`src/rtl/tx_scheduler_if.sv`:
```
// Word-table read port and word-transmitter start/busy/done handshake used by tx_scheduler.
interface tx_scheduler_if #(
   parameter int unsigned DATA_W = 8,
   parameter int unsigned IDX_W  = 4
);
   logic [IDX_W-1:0]  rd_addr;
   logic [DATA_W-1:0] rd_data;
   logic [DATA_W-1:0] tx_data;
   logic              tx_start;
   logic              tx_busy;
   logic              tx_done;

   modport master (
      output rd_addr, tx_data, tx_start,
      input  rd_data, tx_busy, tx_done
   );

   modport slave (
      input  rd_addr, tx_data, tx_start,
      output rd_data, tx_busy, tx_done
   );
endinterface

```
`src/rtl/tx_scheduler.sv`:
```
// Frame-level transmit scheduler: arbitrates manual/logic/auto requests and sequences NWORDS words
// into the word transmitter. Optional auto-repeat timer enabled by defining TX_AUTO_REPEAT_EN.
module tx_scheduler #(
   parameter int unsigned DATA_W         = 8,
   parameter int unsigned NWORDS         = 16,
   parameter int unsigned IDX_W          = 4,
   parameter int unsigned GAP_CYCLES     = 4,
   parameter int unsigned TIMEOUT_CYCLES = 65536,
   parameter int unsigned REPEAT_CYCLES  = 1000000
) (
   input  logic           clk,
   input  logic           rst,
   input  logic           manual_tx,
   input  logic           frame_req,
   tx_scheduler_if.master bus,
   output logic           frame_active,
   output logic           frame_done,
   output logic           tx_timeout,
   output logic           req_dropped
);

   localparam int unsigned TCNT_W = $clog2(TIMEOUT_CYCLES) + 1;
   localparam int unsigned GCNT_W = $clog2(GAP_CYCLES) + 1;

   if (NWORDS < 2 || NWORDS > (1 << IDX_W) || GAP_CYCLES < 1 || TIMEOUT_CYCLES < 2 ||
       REPEAT_CYCLES < 2 || DATA_W < 1) begin : g_bad_cfg
      $error("tx_scheduler: illegal parameter set");
   end

   typedef enum logic [2:0] {S_IDLE, S_LOAD, S_START, S_WAIT, S_GAP} state_t;

   state_t              state, state_nx;
   logic [IDX_W-1:0]    addr, addr_nx;
   logic [DATA_W-1:0]   data, data_nx;
   logic [TCNT_W-1:0]   tcnt, tcnt_nx;
   logic [GCNT_W-1:0]   gcnt, gcnt_nx;
   logic                pending, pending_nx;
   logic                last, last_nx;
   logic                active_nx, done_nx, to_nx, dropped_nx;
   logic                sync1, sync2, dly;
   logic                req, auto_req, start_frame;

   // Button synchronizer and rising-edge detector.
   always_ff @(posedge clk or posedge rst) begin
      if (rst) begin
         sync1 <= 1'b0;
         sync2 <= 1'b0;
         dly   <= 1'b0;
      end else begin
         sync1 <= manual_tx;
         sync2 <= sync1;
         dly   <= sync2;
      end
   end

`ifdef TX_AUTO_REPEAT_EN
   localparam int unsigned RCNT_W = $clog2(REPEAT_CYCLES) + 1;
   logic [RCNT_W-1:0] rcnt;

   assign auto_req = (rcnt == RCNT_W'(REPEAT_CYCLES - 1));

   // Free-running repeat period, re-aligned to every frame start.
   always_ff @(posedge clk or posedge rst) begin
      if (rst)                          rcnt <= '0;
      else if (start_frame || auto_req) rcnt <= '0;
      else                              rcnt <= rcnt + RCNT_W'(1);
   end
`else
   assign auto_req = 1'b0;
`endif

   assign req          = (sync2 & ~dly) | frame_req | auto_req;
   assign bus.rd_addr  = addr;
   assign bus.tx_data  = data;
   assign bus.tx_start = (state == S_START) && !bus.tx_busy;

   always_ff @(posedge clk or posedge rst) begin
      if (rst) begin
         state        <= S_IDLE;
         addr         <= '0;
         data         <= '0;
         tcnt         <= '0;
         gcnt         <= '0;
         pending      <= 1'b0;
         last         <= 1'b0;
         frame_active <= 1'b0;
         frame_done   <= 1'b0;
         tx_timeout   <= 1'b0;
         req_dropped  <= 1'b0;
      end else begin
         state        <= state_nx;
         addr         <= addr_nx;
         data         <= data_nx;
         tcnt         <= tcnt_nx;
         gcnt         <= gcnt_nx;
         pending      <= pending_nx;
         last         <= last_nx;
         frame_active <= active_nx;
         frame_done   <= done_nx;
         tx_timeout   <= to_nx;
         req_dropped  <= dropped_nx;
      end
   end

   always_comb begin
      state_nx    = state;
      addr_nx     = addr;
      data_nx     = data;
      tcnt_nx     = tcnt;
      gcnt_nx     = gcnt;
      pending_nx  = pending;
      last_nx     = last;
      active_nx   = frame_active;
      done_nx     = 1'b0;
      to_nx       = 1'b0;
      dropped_nx  = req_dropped;
      start_frame = 1'b0;

      // One pending slot; a request arriving while it is full is lost.
      if (req && frame_active) begin
         if (pending) dropped_nx = 1'b1;
         else         pending_nx = 1'b1;
      end

      case (state)
         S_IDLE: begin
            addr_nx = '0;
            if (req || pending) begin
               state_nx    = S_LOAD;
               pending_nx  = 1'b0;
               active_nx   = 1'b1;
               last_nx     = 1'b0;
               start_frame = 1'b1;
            end
         end
         S_LOAD: begin
            data_nx  = bus.rd_data;
            state_nx = S_START;
         end
         S_START: begin
            if (!bus.tx_busy) begin
               state_nx = S_WAIT;
               tcnt_nx  = '0;
            end
         end
         S_WAIT: begin
            // tx_done has priority; timeout fires on the edge the counter would reach TIMEOUT_CYCLES-1.
            if (bus.tx_done) begin
               state_nx = S_GAP;
               gcnt_nx  = '0;
               if (addr == IDX_W'(NWORDS - 1)) begin
                  done_nx = 1'b1;
                  last_nx = 1'b1;
               end else begin
                  addr_nx = addr + IDX_W'(1);
               end
            end else if (tcnt == TCNT_W'(TIMEOUT_CYCLES - 2)) begin
               to_nx     = 1'b1;
               state_nx  = S_IDLE;
               active_nx = 1'b0;
               addr_nx   = '0;
            end else begin
               tcnt_nx = tcnt + TCNT_W'(1);
            end
         end
         S_GAP: begin
            if (gcnt == GCNT_W'(GAP_CYCLES - 1)) begin
               gcnt_nx = '0;
               if (last) begin
                  state_nx  = S_IDLE;
                  active_nx = 1'b0;
                  addr_nx   = '0;
                  last_nx   = 1'b0;
               end else begin
                  state_nx = S_LOAD;
               end
            end else begin
               gcnt_nx = gcnt + GCNT_W'(1);
            end
         end
         default: state_nx = S_IDLE;
      endcase
   end

endmodule

```
`src/flat_wrapper.sv`:
```
// flat-port wrapper written by rule: the top's interface ports become plain ports
module tx_scheduler_flat 
#(
   parameter int unsigned DATA_W         = 8,
   parameter int unsigned NWORDS         = 16,
   parameter int unsigned IDX_W          = 4,
   parameter int unsigned GAP_CYCLES     = 4,
   parameter int unsigned TIMEOUT_CYCLES = 65536,
   parameter int unsigned REPEAT_CYCLES  = 1000000
)
  (clk, rst, manual_tx, frame_req, frame_active, frame_done, tx_timeout, req_dropped, bus_rd_addr, bus_tx_data, bus_tx_start, bus_rd_data, bus_tx_busy, bus_tx_done);
  tx_scheduler_if #(.DATA_W(DATA_W), .IDX_W(IDX_W)) bus_i ();
  input  logic clk;
  input  logic rst;
  input  logic manual_tx;
  input  logic frame_req;
  output logic frame_active;
  output logic frame_done;
  output logic tx_timeout;
  output logic req_dropped;
  output wire logic [$bits(bus_i.rd_addr)-1:0] bus_rd_addr;
  output wire logic [$bits(bus_i.tx_data)-1:0] bus_tx_data;
  output wire logic [$bits(bus_i.tx_start)-1:0] bus_tx_start;
  input wire logic [$bits(bus_i.rd_data)-1:0] bus_rd_data;
  input wire logic [$bits(bus_i.tx_busy)-1:0] bus_tx_busy;
  input wire logic [$bits(bus_i.tx_done)-1:0] bus_tx_done;
  assign bus_rd_addr = bus_i.rd_addr;
  assign bus_tx_data = bus_i.tx_data;
  assign bus_tx_start = bus_i.tx_start;
  assign bus_i.rd_data = bus_rd_data;
  assign bus_i.tx_busy = bus_tx_busy;
  assign bus_i.tx_done = bus_tx_done;
  tx_scheduler #(.DATA_W(DATA_W), .NWORDS(NWORDS), .IDX_W(IDX_W), .GAP_CYCLES(GAP_CYCLES), .TIMEOUT_CYCLES(TIMEOUT_CYCLES), .REPEAT_CYCLES(REPEAT_CYCLES)) u_core (.clk(clk), .rst(rst), .manual_tx(manual_tx), .frame_req(frame_req), .bus(bus_i), .frame_active(frame_active), .frame_done(frame_done), .tx_timeout(tx_timeout), .req_dropped(req_dropped));
endmodule
```
`config.mk`:
```
export PLATFORM = asap7
export DESIGN_NAME = tx_scheduler_flat
export DESIGN_NICKNAME = d
export VERILOG_FILES = /design/src/rtl/tx_scheduler_if.sv /design/src/rtl/tx_scheduler.sv /design/src/flat_wrapper.sv
export SDC_FILE = /design/constraint.sdc
export NUM_CORES = 1
export LEC_CHECK = 0
export ABC_AREA = 1
export BUFFER_PORTS_ARGS = -buffer_cell BUFx4_ASAP7_75t_R
export CORE_MARGIN = 2
export CORE_UTILIZATION = 40
export CORNER = TC
export CTS_CLUSTER_DIAMETER = 20
export DETAILED_ROUTE_END_ITERATION = 10
export SLEW_MARGIN = 20
export SYNTH_ARGS = -nofsm -noshare
export SYNTH_HDL_FRONTEND = slang
export SYNTH_SLANG_ARGS = --single-unit
export TNS_END_PERCENT = 5
```
`constraint.sdc`:
```
# times in ps, capacitances in fF
create_clock -name clk -period 845 [get_ports clk]
set_input_delay 169 -clock clk [delete_from_list [all_inputs] [get_ports clk]]
set_output_delay 169 -clock clk [all_outputs]
set_load 1 [all_outputs]
```
# Word-level counts from Yosys, hierarchy flattened
# Cells that the tools add are included.
# W data, S select, Z words.
word_totals:
  wordCells: 93
  register_bits: 44
  out_inout_bits: 17
  input_bits: 14
op_classes:
  eq_ne: 18
  reduce_logical: 15
  muxes: 40
  addsub: 3
  n_bitwise: 3
ops:
  columns: ["operator", "count"]
  rows:
  - ["$mux W17", 3]
  - ["$pmux W17 S2", 1]
  - ["$mux W3", 7]
  - ["$mux W4", 5]
  - ["$mux W1", 19]
  - ["$add A17 B1 Y17 const B", 1]
  - ["$eq A17 B16 Y1 const B", 1]
  - ["$pmux W3 S5", 1]
  - ["$pmux W4 S3", 1]
  - ["$ne A2 B1 Y1 const B", 5]
  - ["$reduce_and A5 Y1", 2]
  - ["$eq A3 B2 Y1 const B", 3]
  - ["$ne A2 B2 Y1 const B", 4]
  - ["$reduce_and A4 Y1", 2]
  - ["$pmux W1 S3", 2]
  - ["$pmux W3 S2", 1]
  - ["$reduce_and A6 Y1", 1]
  - ["$add A4 B1 Y4 const B", 1]
  - ["$eq A4 B4 Y1 const B", 1]
  - ["$reduce_and A2 Y1", 2]
  - ["$reduce_bool A2 Y1", 2]
  - ["$add A3 B1 Y3 const B", 1]
  - ["$eq A3 B1 Y1 const B", 1]
  - ["$eq A3 B3 Y1 const B", 1]
  - ["other kinds (10)", 11]

# Depth between registers and ports, before layout
# Gate-level depths: netlist of the first run.
logic_depth:
  depth_word: 7
  ltp_mapped: 8
  mapped_depth_nobuf: 8

# Least setup slack after synthesis of the first run
# Ideal clock, no wire load.
synth_timing:
  path_type: "input -> output"
  startpoint: "input bus_tx_busy"
  endpoint: "output bus_tx_start"
  arrival_time_ps: 178.1
  t_required_ps: 676.0
  path_stages: 1
  path_buffers: 0
  slack_ps: 497.9
  path_cell_list: "NOR2x1"
synth_via:
  elab_chain_len: 2
synth_rtl:
  columns: ["item", "line", "source"]
  rows:
  - ["start: declaration", "flat_wrapper.sv:25", "input wire logic [$bits(bus_i.tx_busy)-1:0] bus_tx_busy;"]
  - ["$logic_not A1 Y1", "tx_scheduler.sv:75", "assign bus.tx_start = (state == S_START) && !bus.tx_busy;"]
  - ["$logic_and A1 B1 Y1", "tx_scheduler.sv:75", null]
  - ["end: declaration", "flat_wrapper.sv:23", "output wire logic [$bits(bus_i.tx_start)-1:0] bus_tx_start;"]
# No other way between the ends.

# Final worst setup path of the first run
layout_timing:
  startpoint: "register u_core.state[1]"
  endpoint: "output bus_tx_start"
layout_via:
  elab_chain_len: 2
layout_rtl:
  columns: ["item", "line", "source"]
  rows:
  - ["start: declaration", "tx_scheduler.sv:32", "state_t state, state_nx;"]
  - ["start signal: assignment", "tx_scheduler.sv:91", "state <= state_nx;"]
  - ["$eq A3 B2 Y1", "tx_scheduler.sv:75", null]
  - ["$logic_and A1 B1 Y1", "tx_scheduler.sv:75", null]
# No other way between the ends.

==> impl_metrics.ini, run 1 <==
[run_status]
outcome = complete, no violations

[timing]
fin_crit_ps = 428
setup_tns_ps = 0
worstMarginPinSlew_ps = 199
max_freq_ghz = 2.34
finalSetupViolations = 0
min_period_over_period_pct = 50.6
final-hold-violation-count = 0
rsz0062_at_grt = no
final.setup_skew_ps = 6.21
relSlewSlack_pct = 37.9
holdWs_ps = 43.7
final_max_slew_viol_count = 0

[critical_path]
path_max_fanout = 5
cp.required_ps = 676
crit_arrival_ps = 259
crit_type = reg2out
endpoint_kind = output pin
r2r_end = u_core.tcnt[3]$_DFFE_PP0P_
r2r_cells = 8
cp-start-kind = flip-flop
rrSetupSlack_ps = 471
r2r_start = u_core.state[2]$_DFFE_PP0P_

[cells_and_area]
nNetsFinal = 362
syn2layout_area_growth_pct = 18.9
drive_gt1_share_pct = 20.7
num_antenna_cells = 0

[power]
p_sw_share_pct = 45.2
p_clk_share_pct = 13.8
power.density_mw_per_mm2 = 5050
sequentialPowerShare_pct = 35.0
power.leakage_uw = 0.0302
p_int_uw = 126
p_sw_uw = 104
ir_drop_mv = 1.99
share_comb_of_total_power_pct = 51.2

[cts]
htreeDepth = 2
cts_hold_repair.buffers = 0
clock_latency_ps = 56
cts_tree = built
numCtsBuffers = 5
clk_pin_slew_worst_paths_ps = 41
clock_sinks = 44
cts.repair.resized = 0
clk_path_buf_depth = 2
cts_root_buf = BUFx2
cts_setup_buffers = 0

[worst_hold_path]
holdCritStartpoint = u_core.sync1$_DFF_PP0_
hold_depth = 1
whs_endpoint = u_core.sync2$_DFF_PP0_
min_path_type = reg2reg

[die]
dieArea_sq_um = 190
initial_core_util_pct = 41.8
die_h_um = 13.8
die_x_um = 13.8
ios = 31
core-area_sq_um = 91.3
num_rows = 35

[synthesis]
ys_ff_latch = 44
syn_avg_cell_area_sq_um = 0.140
synth_top_cell_area_share_pct = 43.7
synth_flop_cell = DFFASRHQNx1
syn_inst = 273
syn_area_sq_um = 38.2
synth-seq-area-share_pct = 43.7
yosysWarningCount = 1
yosys.area.top_type = DFFASRHQNx1
ys_async_sr_fraction_pct = 100
netlist_top_cells_count = DFFASRHQNx1, INVx1, NOR2x1, NAND2x1, OAI21x1
yosys-top-cells-area = DFFASRHQNx1, NOR2x1, OAI21x1
ys_types = 30

[route]
wirelength_um = 665
viasPerCell = 5.89
post_drt_wl_per_cell_um = 1.59
drtIter0Drc = 28
ant_nets = 0
vias = 2463
firstDrtPassIters = 3
drc_errors = 0

[global_routing]
use_m2_pct = 10.6
grt.overflow.total = 0
m3_usage_pct = 8.34
grt_pass1_wl_um = 1130
grt_pass1_vias = 2277
grt_usage_pct = 4.48
grt_max_degree = 45
grt_use_m4_pct = 1.97
grt.busiest_layer = M2

[place]
io_buffer_count = 30
dp_hpwl_um = 514
place.gp.congestion = 0.543

[job]
max_cap_violations = 0
metrics by stage:
stage               worst slack, ps  total power (uW)  area, sq um  instances  util [%]
finish                          417               229         45.4        418      49.7
CTS                             415               232         45.4        418      49.7
floorplan                       498               180         40.0        316         -
global route                    401               241         45.4        418      49.7
global placement                399               200         44.7        411      48.9
detailed placement              396               201         44.7        411      48.9
worst max-delay path by stage:
stage,from,end,slack [ps],cells past startpoint
global placement,bus_tx_done,u_core.tcnt[12]$_DFFE_PP0P_,399,8
global route,u_core.state[1]$_DFFE_PP0P_,bus_tx_start,401,5
CTS,u_core.state[1]$_DFFE_PP0P_,bus_tx_start,415,5
floorplan,bus_tx_busy,bus_tx_start,498,1
detailed placement,bus_tx_done,u_core.tcnt[13]$_DFFE_PP0P_,396,8
finish,u_core.state[1]$_DFFE_PP0P_,bus_tx_start,417,5
area by class of cell:
type | instances | area (sq um)
clock buffer | 6 | 0.569
clock inverter | 1 | 0.0875
fill | 502 | 46.0
inverter | 49 | 2.27
multi-input combinational | 174 | 18.7
sequential | 44 | 16.7
tap | 70 | 2.04
tie | 44 | 1.92
timing repair buffer | 30 | 3.06
critical path: stages (launching register included):
cell and delay (ps):
DFFASRHQNx1 80, INVx1 20, AND3x1 41, INVx1 23, NOR2x1 13, BUFx4 25
flip-flops by register name, indices dropped and copies added (netlist names), 3 cells and up:
| signal | cells |
|---|---|
| u_core.bus.rd_addr | 4 |
| u_core.bus.tx_data | 8 |
| u_core.gcnt | 3 |
| u_core.state | 3 |
| u_core.tcnt | 17 |
power groups by stage:
stage               Combinational [uW]  Sequential, uW  Clock [uW]
global placement                   118            82.2           0
finish                             117            80.3        31.6
floorplan                          100            79.4           0
CTS                                119            80.5        32.5
global route                       125            81.5        34.2
detailed placement                 119            82.2           0
metal layers:
metal,part of all wire (%),routed length [um]
M5,1.8,12
M6,0,0
M2,43,287
M7,0,0
M3,48,317
M4,7.2,48
cells by family after synthesis:
logic type | count (synthesis) | synth area share (%)
AO/OA/AOI/OAI | 65 | 19.7
flip-flops | 44 | 43.7
buffers and inverters | 54 | 7.11
AND/OR/NAND/NOR | 99 | 25.1
other | 1 | 0.115
XOR/XNOR | 10 | 4.20
cell usage in the layout (no fill, tap or decap), types with 2 or more instances in the layout:
master,synthesis,final
OAI21x1,23,23
AND3x1,11,11
BUFx2,3,5
XOR2x2,6,6
AO21x1,15,15
INVx1,44,43
INVx2,3,4
NOR3x1,2,2
NOR2x2,2,2
XNOR2x2,4,4
NAND3x1,8,8
OR2x2,3,3
INVx4,1,2
NOR2x1,37,37
TIEHIx1,1,44
OAI22x1,10,10
AND2x2,7,7
NAND2x1,25,25
OA21x2,4,4
AOI21x1,11,11
BUFx4,0,30
DFFASRHQNx1,44,44
No activity file was read; power rests on OpenSTA's default activity.
==> run 2, diff against run 1 <==
Clock period 845 ps to 430 ps, I/O delays scaled along.
==> impl_metrics.ini, run 2 (synthesis results as in run 1) <==
[route]
vias = 2404
post_drt_wl_per_cell_um = 1.57
wirelength_um = 656
wl_m3_um = 305
m4_length_um = 52
viasPerCell = 5.75
ant_nets = 0
drt-m2-wl_um = 283
drtIter0Drc = 16
firstDrtPassIters = 2
drc_errors = 0

[place]
dp_cells = 411
dp_hpwl_um = 521
post-place-ws_ps = 63.9
place_area_sq_um = 44.7
place.gp.congestion = 0.548
io_buffer_count = 30

[die]
dieArea_sq_um = 190
die_x_um = 13.8
initial_core_util_pct = 41.8
core-area_sq_um = 91.3
num_rows = 35
ios = 31
die_h_um = 13.8

[cts]
clock_latency_ps = 56
cts_setup_buffers = 0
cts_hold_repair.buffers = 0
cts.repair.resized = 0
clock_sinks = 44
cts_root_buf = BUFx2
htreeDepth = 2
clk_path_buf_depth = 2
numCtsBuffers = 5
cts_tree = built
clk_pin_slew_worst_paths_ps = 41

[cells_and_area]
largest_reg_flops = 17
nNetsFinal = 362
final_cell_mix = DFFASRHQNx1, TIEHIx1, INVx1, NOR2x1, BUFx4
drive_gt1_share_pct = 20.7
syn2layout_area_growth_pct = 18.9
final_cells = 418
final_cell_area_sq_um = 45.4
regMostFlops = u_core.tcnt
num_antenna_cells = 0

[timing]
min_period_over_period_pct = 85.9
max_freq_ghz = 2.71
final_max_slew_viol_count = 0
setup_tns_ps = 0
final.setup_skew_ps = 5.96
finalSetupViolations = 0
rsz0062_at_grt = no
relSlewSlack_pct = 41.0
setup_ws_ps = 60.5
fin_crit_ps = 369
worstMarginPinSlew_ps = 189
final-hold-violation-count = 0
holdWs_ps = 29.8

[global_routing]
grt.overflow.total = 0
grt_pass1_wl_um = 1100
grt_pass1_vias = 2279
grt_max_degree = 45
grt_usage_pct = 4.37

[power]
p_int_uw = 247
share_comb_of_total_power_pct = 51.3
p_clk_share_pct = 13.6
p_sw_share_pct = 45.2
ir_drop_mv = 3.45
power.leakage_uw = 0.0302
power.density_mw_per_mm2 = 9930
sequentialPowerShare_pct = 35.1
p_sw_uw = 204

[critical_path]
crit_type = reg2reg
cp-start-kind = flip-flop
cp.required_ps = 465
r2r_start = u_core.state[2]$_DFFE_PP0P_
r2r_cells = 8
crit_start = u_core.state[2]$_DFFE_PP0P_
crit_arrival_ps = 405
endpoint_kind = flip-flop
path_max_fanout = 13

[worst_hold_path]
hold_depth = 1
min_path_type = in2reg
holdCritStartpoint = manual_tx

[job]
max_cap_violations = 0

[run_status]
outcome = complete, no violations
## run 2: critical path, cell delays in order (launching register included)
cell,delay (ps)
DFFASRHQNx1,85
INVx2,20
OR3x2,32
NOR2x2,28
INVx3,18
NAND2x2,20
AOI21x1,77
INVx2,44
OAI21x1,22
## run 2: final cells by class
class / instances / area [sq um]
inverter: 49 / 2.27
timing repair buffer: 30 / 3.06
tap: 70 / 2.04
clock buffer: 6 / 0.569
tie: 44 / 1.92
fill: 485 / 46.0
multi-input combinational: 174 / 18.7
clock inverter: 1 / 0.0875
sequential: 44 / 16.7
## run 2: power by group through the flow
| stage | combinational [uW] | clock [uW] | sequential, uW |
|---|---|---|---|
| CTS | 234 | 63.3 | 158 |
| global route | 244 | 66.4 | 160 |
| finish | 231 | 61.5 | 158 |
| detailed placement | 233 | 0 | 161 |
| global placement | 231 | 0 | 161 |
| floorplan | 197 | 0 | 156 |
## run 2: metal layers
layer,vias up,part of all wire [%],track usage [%]
M1,970,-,-
M2,1341,43,10.2
M3,77,46,8.14
M4,16,7.9,1.87
M5,0,2.3,1.20
M6,0,0,0
M7,-,0,0
## run 2: final timing paths
| kind | endpoint | slack (ps) |
|---|---|---|
| min reg2reg | u_core.sync2$_DFF_PP0_ | 45 |
| min in group asynchronous | u_core.bus.tx_data[2]$_DFFE_PP0P_ | 76 |
| max | u_core.tcnt[3]$_DFFE_PP0P_ | 61 |
| min | u_core.sync1$_DFF_PP0_ | 30 |
| max reg2reg | u_core.tcnt[3]$_DFFE_PP0P_ | 61 |
| max in group asynchronous | u_core.tcnt[15]$_DFFE_PP0P_ | 313 |
## run 2: per-stage QoR
stage,util (%),power (uW)
floorplan,-,353
global placement,48.9,393
detailed placement,48.9,395
CTS,49.7,455
global route,49.7,470
finish,49.7,450
==> run 3, diff against run 2 <==
Settings changed: BUFFER_PORTS_ARGS -buffer_cell BUFx4_ASAP7_75t_R to unset, DONT_BUFFER_PORTS set to 1, MAX_ROUTING_LAYER set to M5, SKIP_CTS_REPAIR_TIMING set to 1.
==> impl_metrics.ini, run 3 (synthesis results as in run 1) <==
[run_status]
outcome = complete, no violations

[die]
num_rows = 35
core-area_sq_um = 91.3
die_x_um = 13.8
initial_core_util_pct = 41.8
die_h_um = 13.8
ios = 31
dieArea_sq_um = 190

[route]
viasPerCell = 5.85
post_drt_wl_per_cell_um = 1.69
drc_errors = 0
firstDrtPassIters = 2
drt-m2-wl_um = 281
drtIter0Drc = 44
wirelength_um = 659
wl_m3_um = 302
m4_length_um = 59
ant_nets = 0
vias = 2282

[critical_path]
path_cells = INVx2 > OR3x2 > NOR2x2 > INVx3 > NAND2x2 > AOI21x1 > INVx2 > OAI21x1
crit_type = reg2reg
rrSetupSlack_ps = 60
crit_arrival_ps = 404
path_max_fanout = 13
cp.required_ps = 465
endpoint_kind = flip-flop
max_stage_delay_ps = 85
crit_path_frequent_cell = INVx2
crit_start = u_core.state[2]$_DFFE_PP0P_
cp-start-kind = flip-flop
cp_slowest_cell = DFFASRHQNx1
r2r_start = u_core.state[2]$_DFFE_PP0P_

[power]
p_sw_uw = 200
p_sw_share_pct = 47.8
share_comb_of_total_power_pct = 48.6
p_clk_share_pct = 13.6
power.leakage_uw = 0.0257
power.density_mw_per_mm2 = 9880
p_int_uw = 218
sequentialPowerShare_pct = 37.8
ir_drop_mv = 5.01

[timing]
worstMarginPinSlew_ps = 194
setup_tns_ps = 0
fin_crit_ps = 370
final.setup_skew_ps = 6.36
min_period_over_period_pct = 85.9
holdWs_ps = 22.9
final-hold-violation-count = 0
max_freq_ghz = 2.71
setup_ws_ps = 60.5
finalSetupViolations = 0
rsz0062_at_grt = no
relSlewSlack_pct = 39.4
final_max_slew_viol_count = 0

[cts]
clk_path_buf_depth = 2
clk_pin_slew_worst_paths_ps = 40
numCtsBuffers = 5
cts_tree = built
clock_latency_ps = 56
clock_sinks = 44
cts_root_buf = BUFx2
htreeDepth = 2

[cells_and_area]
syn2layout_area_growth_pct = 10.9
final_cell_mix = DFFASRHQNx1, TIEHIx1, INVx1, NOR2x1, NAND2x1
largest_reg_flops = 17
nNetsFinal = 333
drive_gt1_share_pct = 13.8
regMostFlops = u_core.tcnt
num_antenna_cells = 0

[place]
post-place-ws_ps = 66.8
dp_hpwl_um = 522
io_buffer_count = 0
place.gp.congestion = 0.591

[global_routing]
grt_usage_pct = 5.78
grt_pass1_vias = 2165
grt_pass1_wl_um = 1100
grt.overflow.total = 0
grt_max_degree = 45

[worst_hold_path]
holdCritStartpoint = manual_tx
min_path_type = in2reg

[job]
max_cap_violations = 0
## run 3: cell count changes in the layout (fill, tap and decap cells not counted), sizes merged
cell,change
BUF,-28
## run 3: critical path, delay by kind of cell (launching register included)
family	cells	cell delay, ps
AND/OR/NAND/NOR	3	80
AO/OA/AOI/OAI	2	99
buffers and inverters	3	82
flip-flops	1	85
## run 3: final cells by class
cell class              instances  area, sq um
clock inverters                 1        0.102
repair buffers                  1       0.0729
fillers                       509         49.0
inverters                      49         2.27
well taps                      70         2.04
clock buffers                   7        0.510
multi-input cells             174         18.7
flip-flops and latches         44         16.7
tie cells                      44         1.92
## run 3: stage by stage
| stage | power [uW] | std cells | utilization [%] | area [sq um] |
|---|---|---|---|---|
| after detailed placement | 367 | 381 | 45.6 | 41.6 |
| after global routing | 440 | 390 | 46.3 | 42.3 |
| after global placement | 365 | 381 | 45.6 | 41.6 |
| after CTS | 423 | 389 | 46.3 | 42.3 |
| after floorplan | 353 | 316 | - | 40.0 |
| final | 418 | 390 | 46.3 | 42.3 |
## run 3: power groups by stage
| stage | Clock [uW] | Combinational [uW] | Sequential [uW] |
|---|---|---|---|
| CTS | 59.2 | 205 | 158 |
| finish | 57.0 | 203 | 158 |
| global placement | 0 | 204 | 161 |
| detailed placement | 0 | 205 | 162 |
| global route | 63.0 | 216 | 161 |
| floorplan | 0 | 197 | 156 |
## run 3: per-layer routing
layer | GRT usage [%] | part of all wire, %
M2 | 10.1 | 43
M3 | 8.27 | 46
M4 | 2.26 | 9.0
M5 | 1.11 | 2.6
M6 | - | 0
M7 | - | 0
## run 3: path summary, 6_finish.rpt
path,endpoint,cells past startpoint
max,u_core.tcnt[15]$_DFFE_PP0P_,8
min,u_core.sync1$_DFF_PP0_,1
max reg2reg,u_core.tcnt[15]$_DFFE_PP0P_,8
min reg2reg,u_core.sync2$_DFF_PP0_,1
max in group asynchronous,u_core.tcnt[15]$_DFFE_PP0P_,1
min in group asynchronous,u_core.bus.tx_data[5]$_DFFE_PP0P_,1
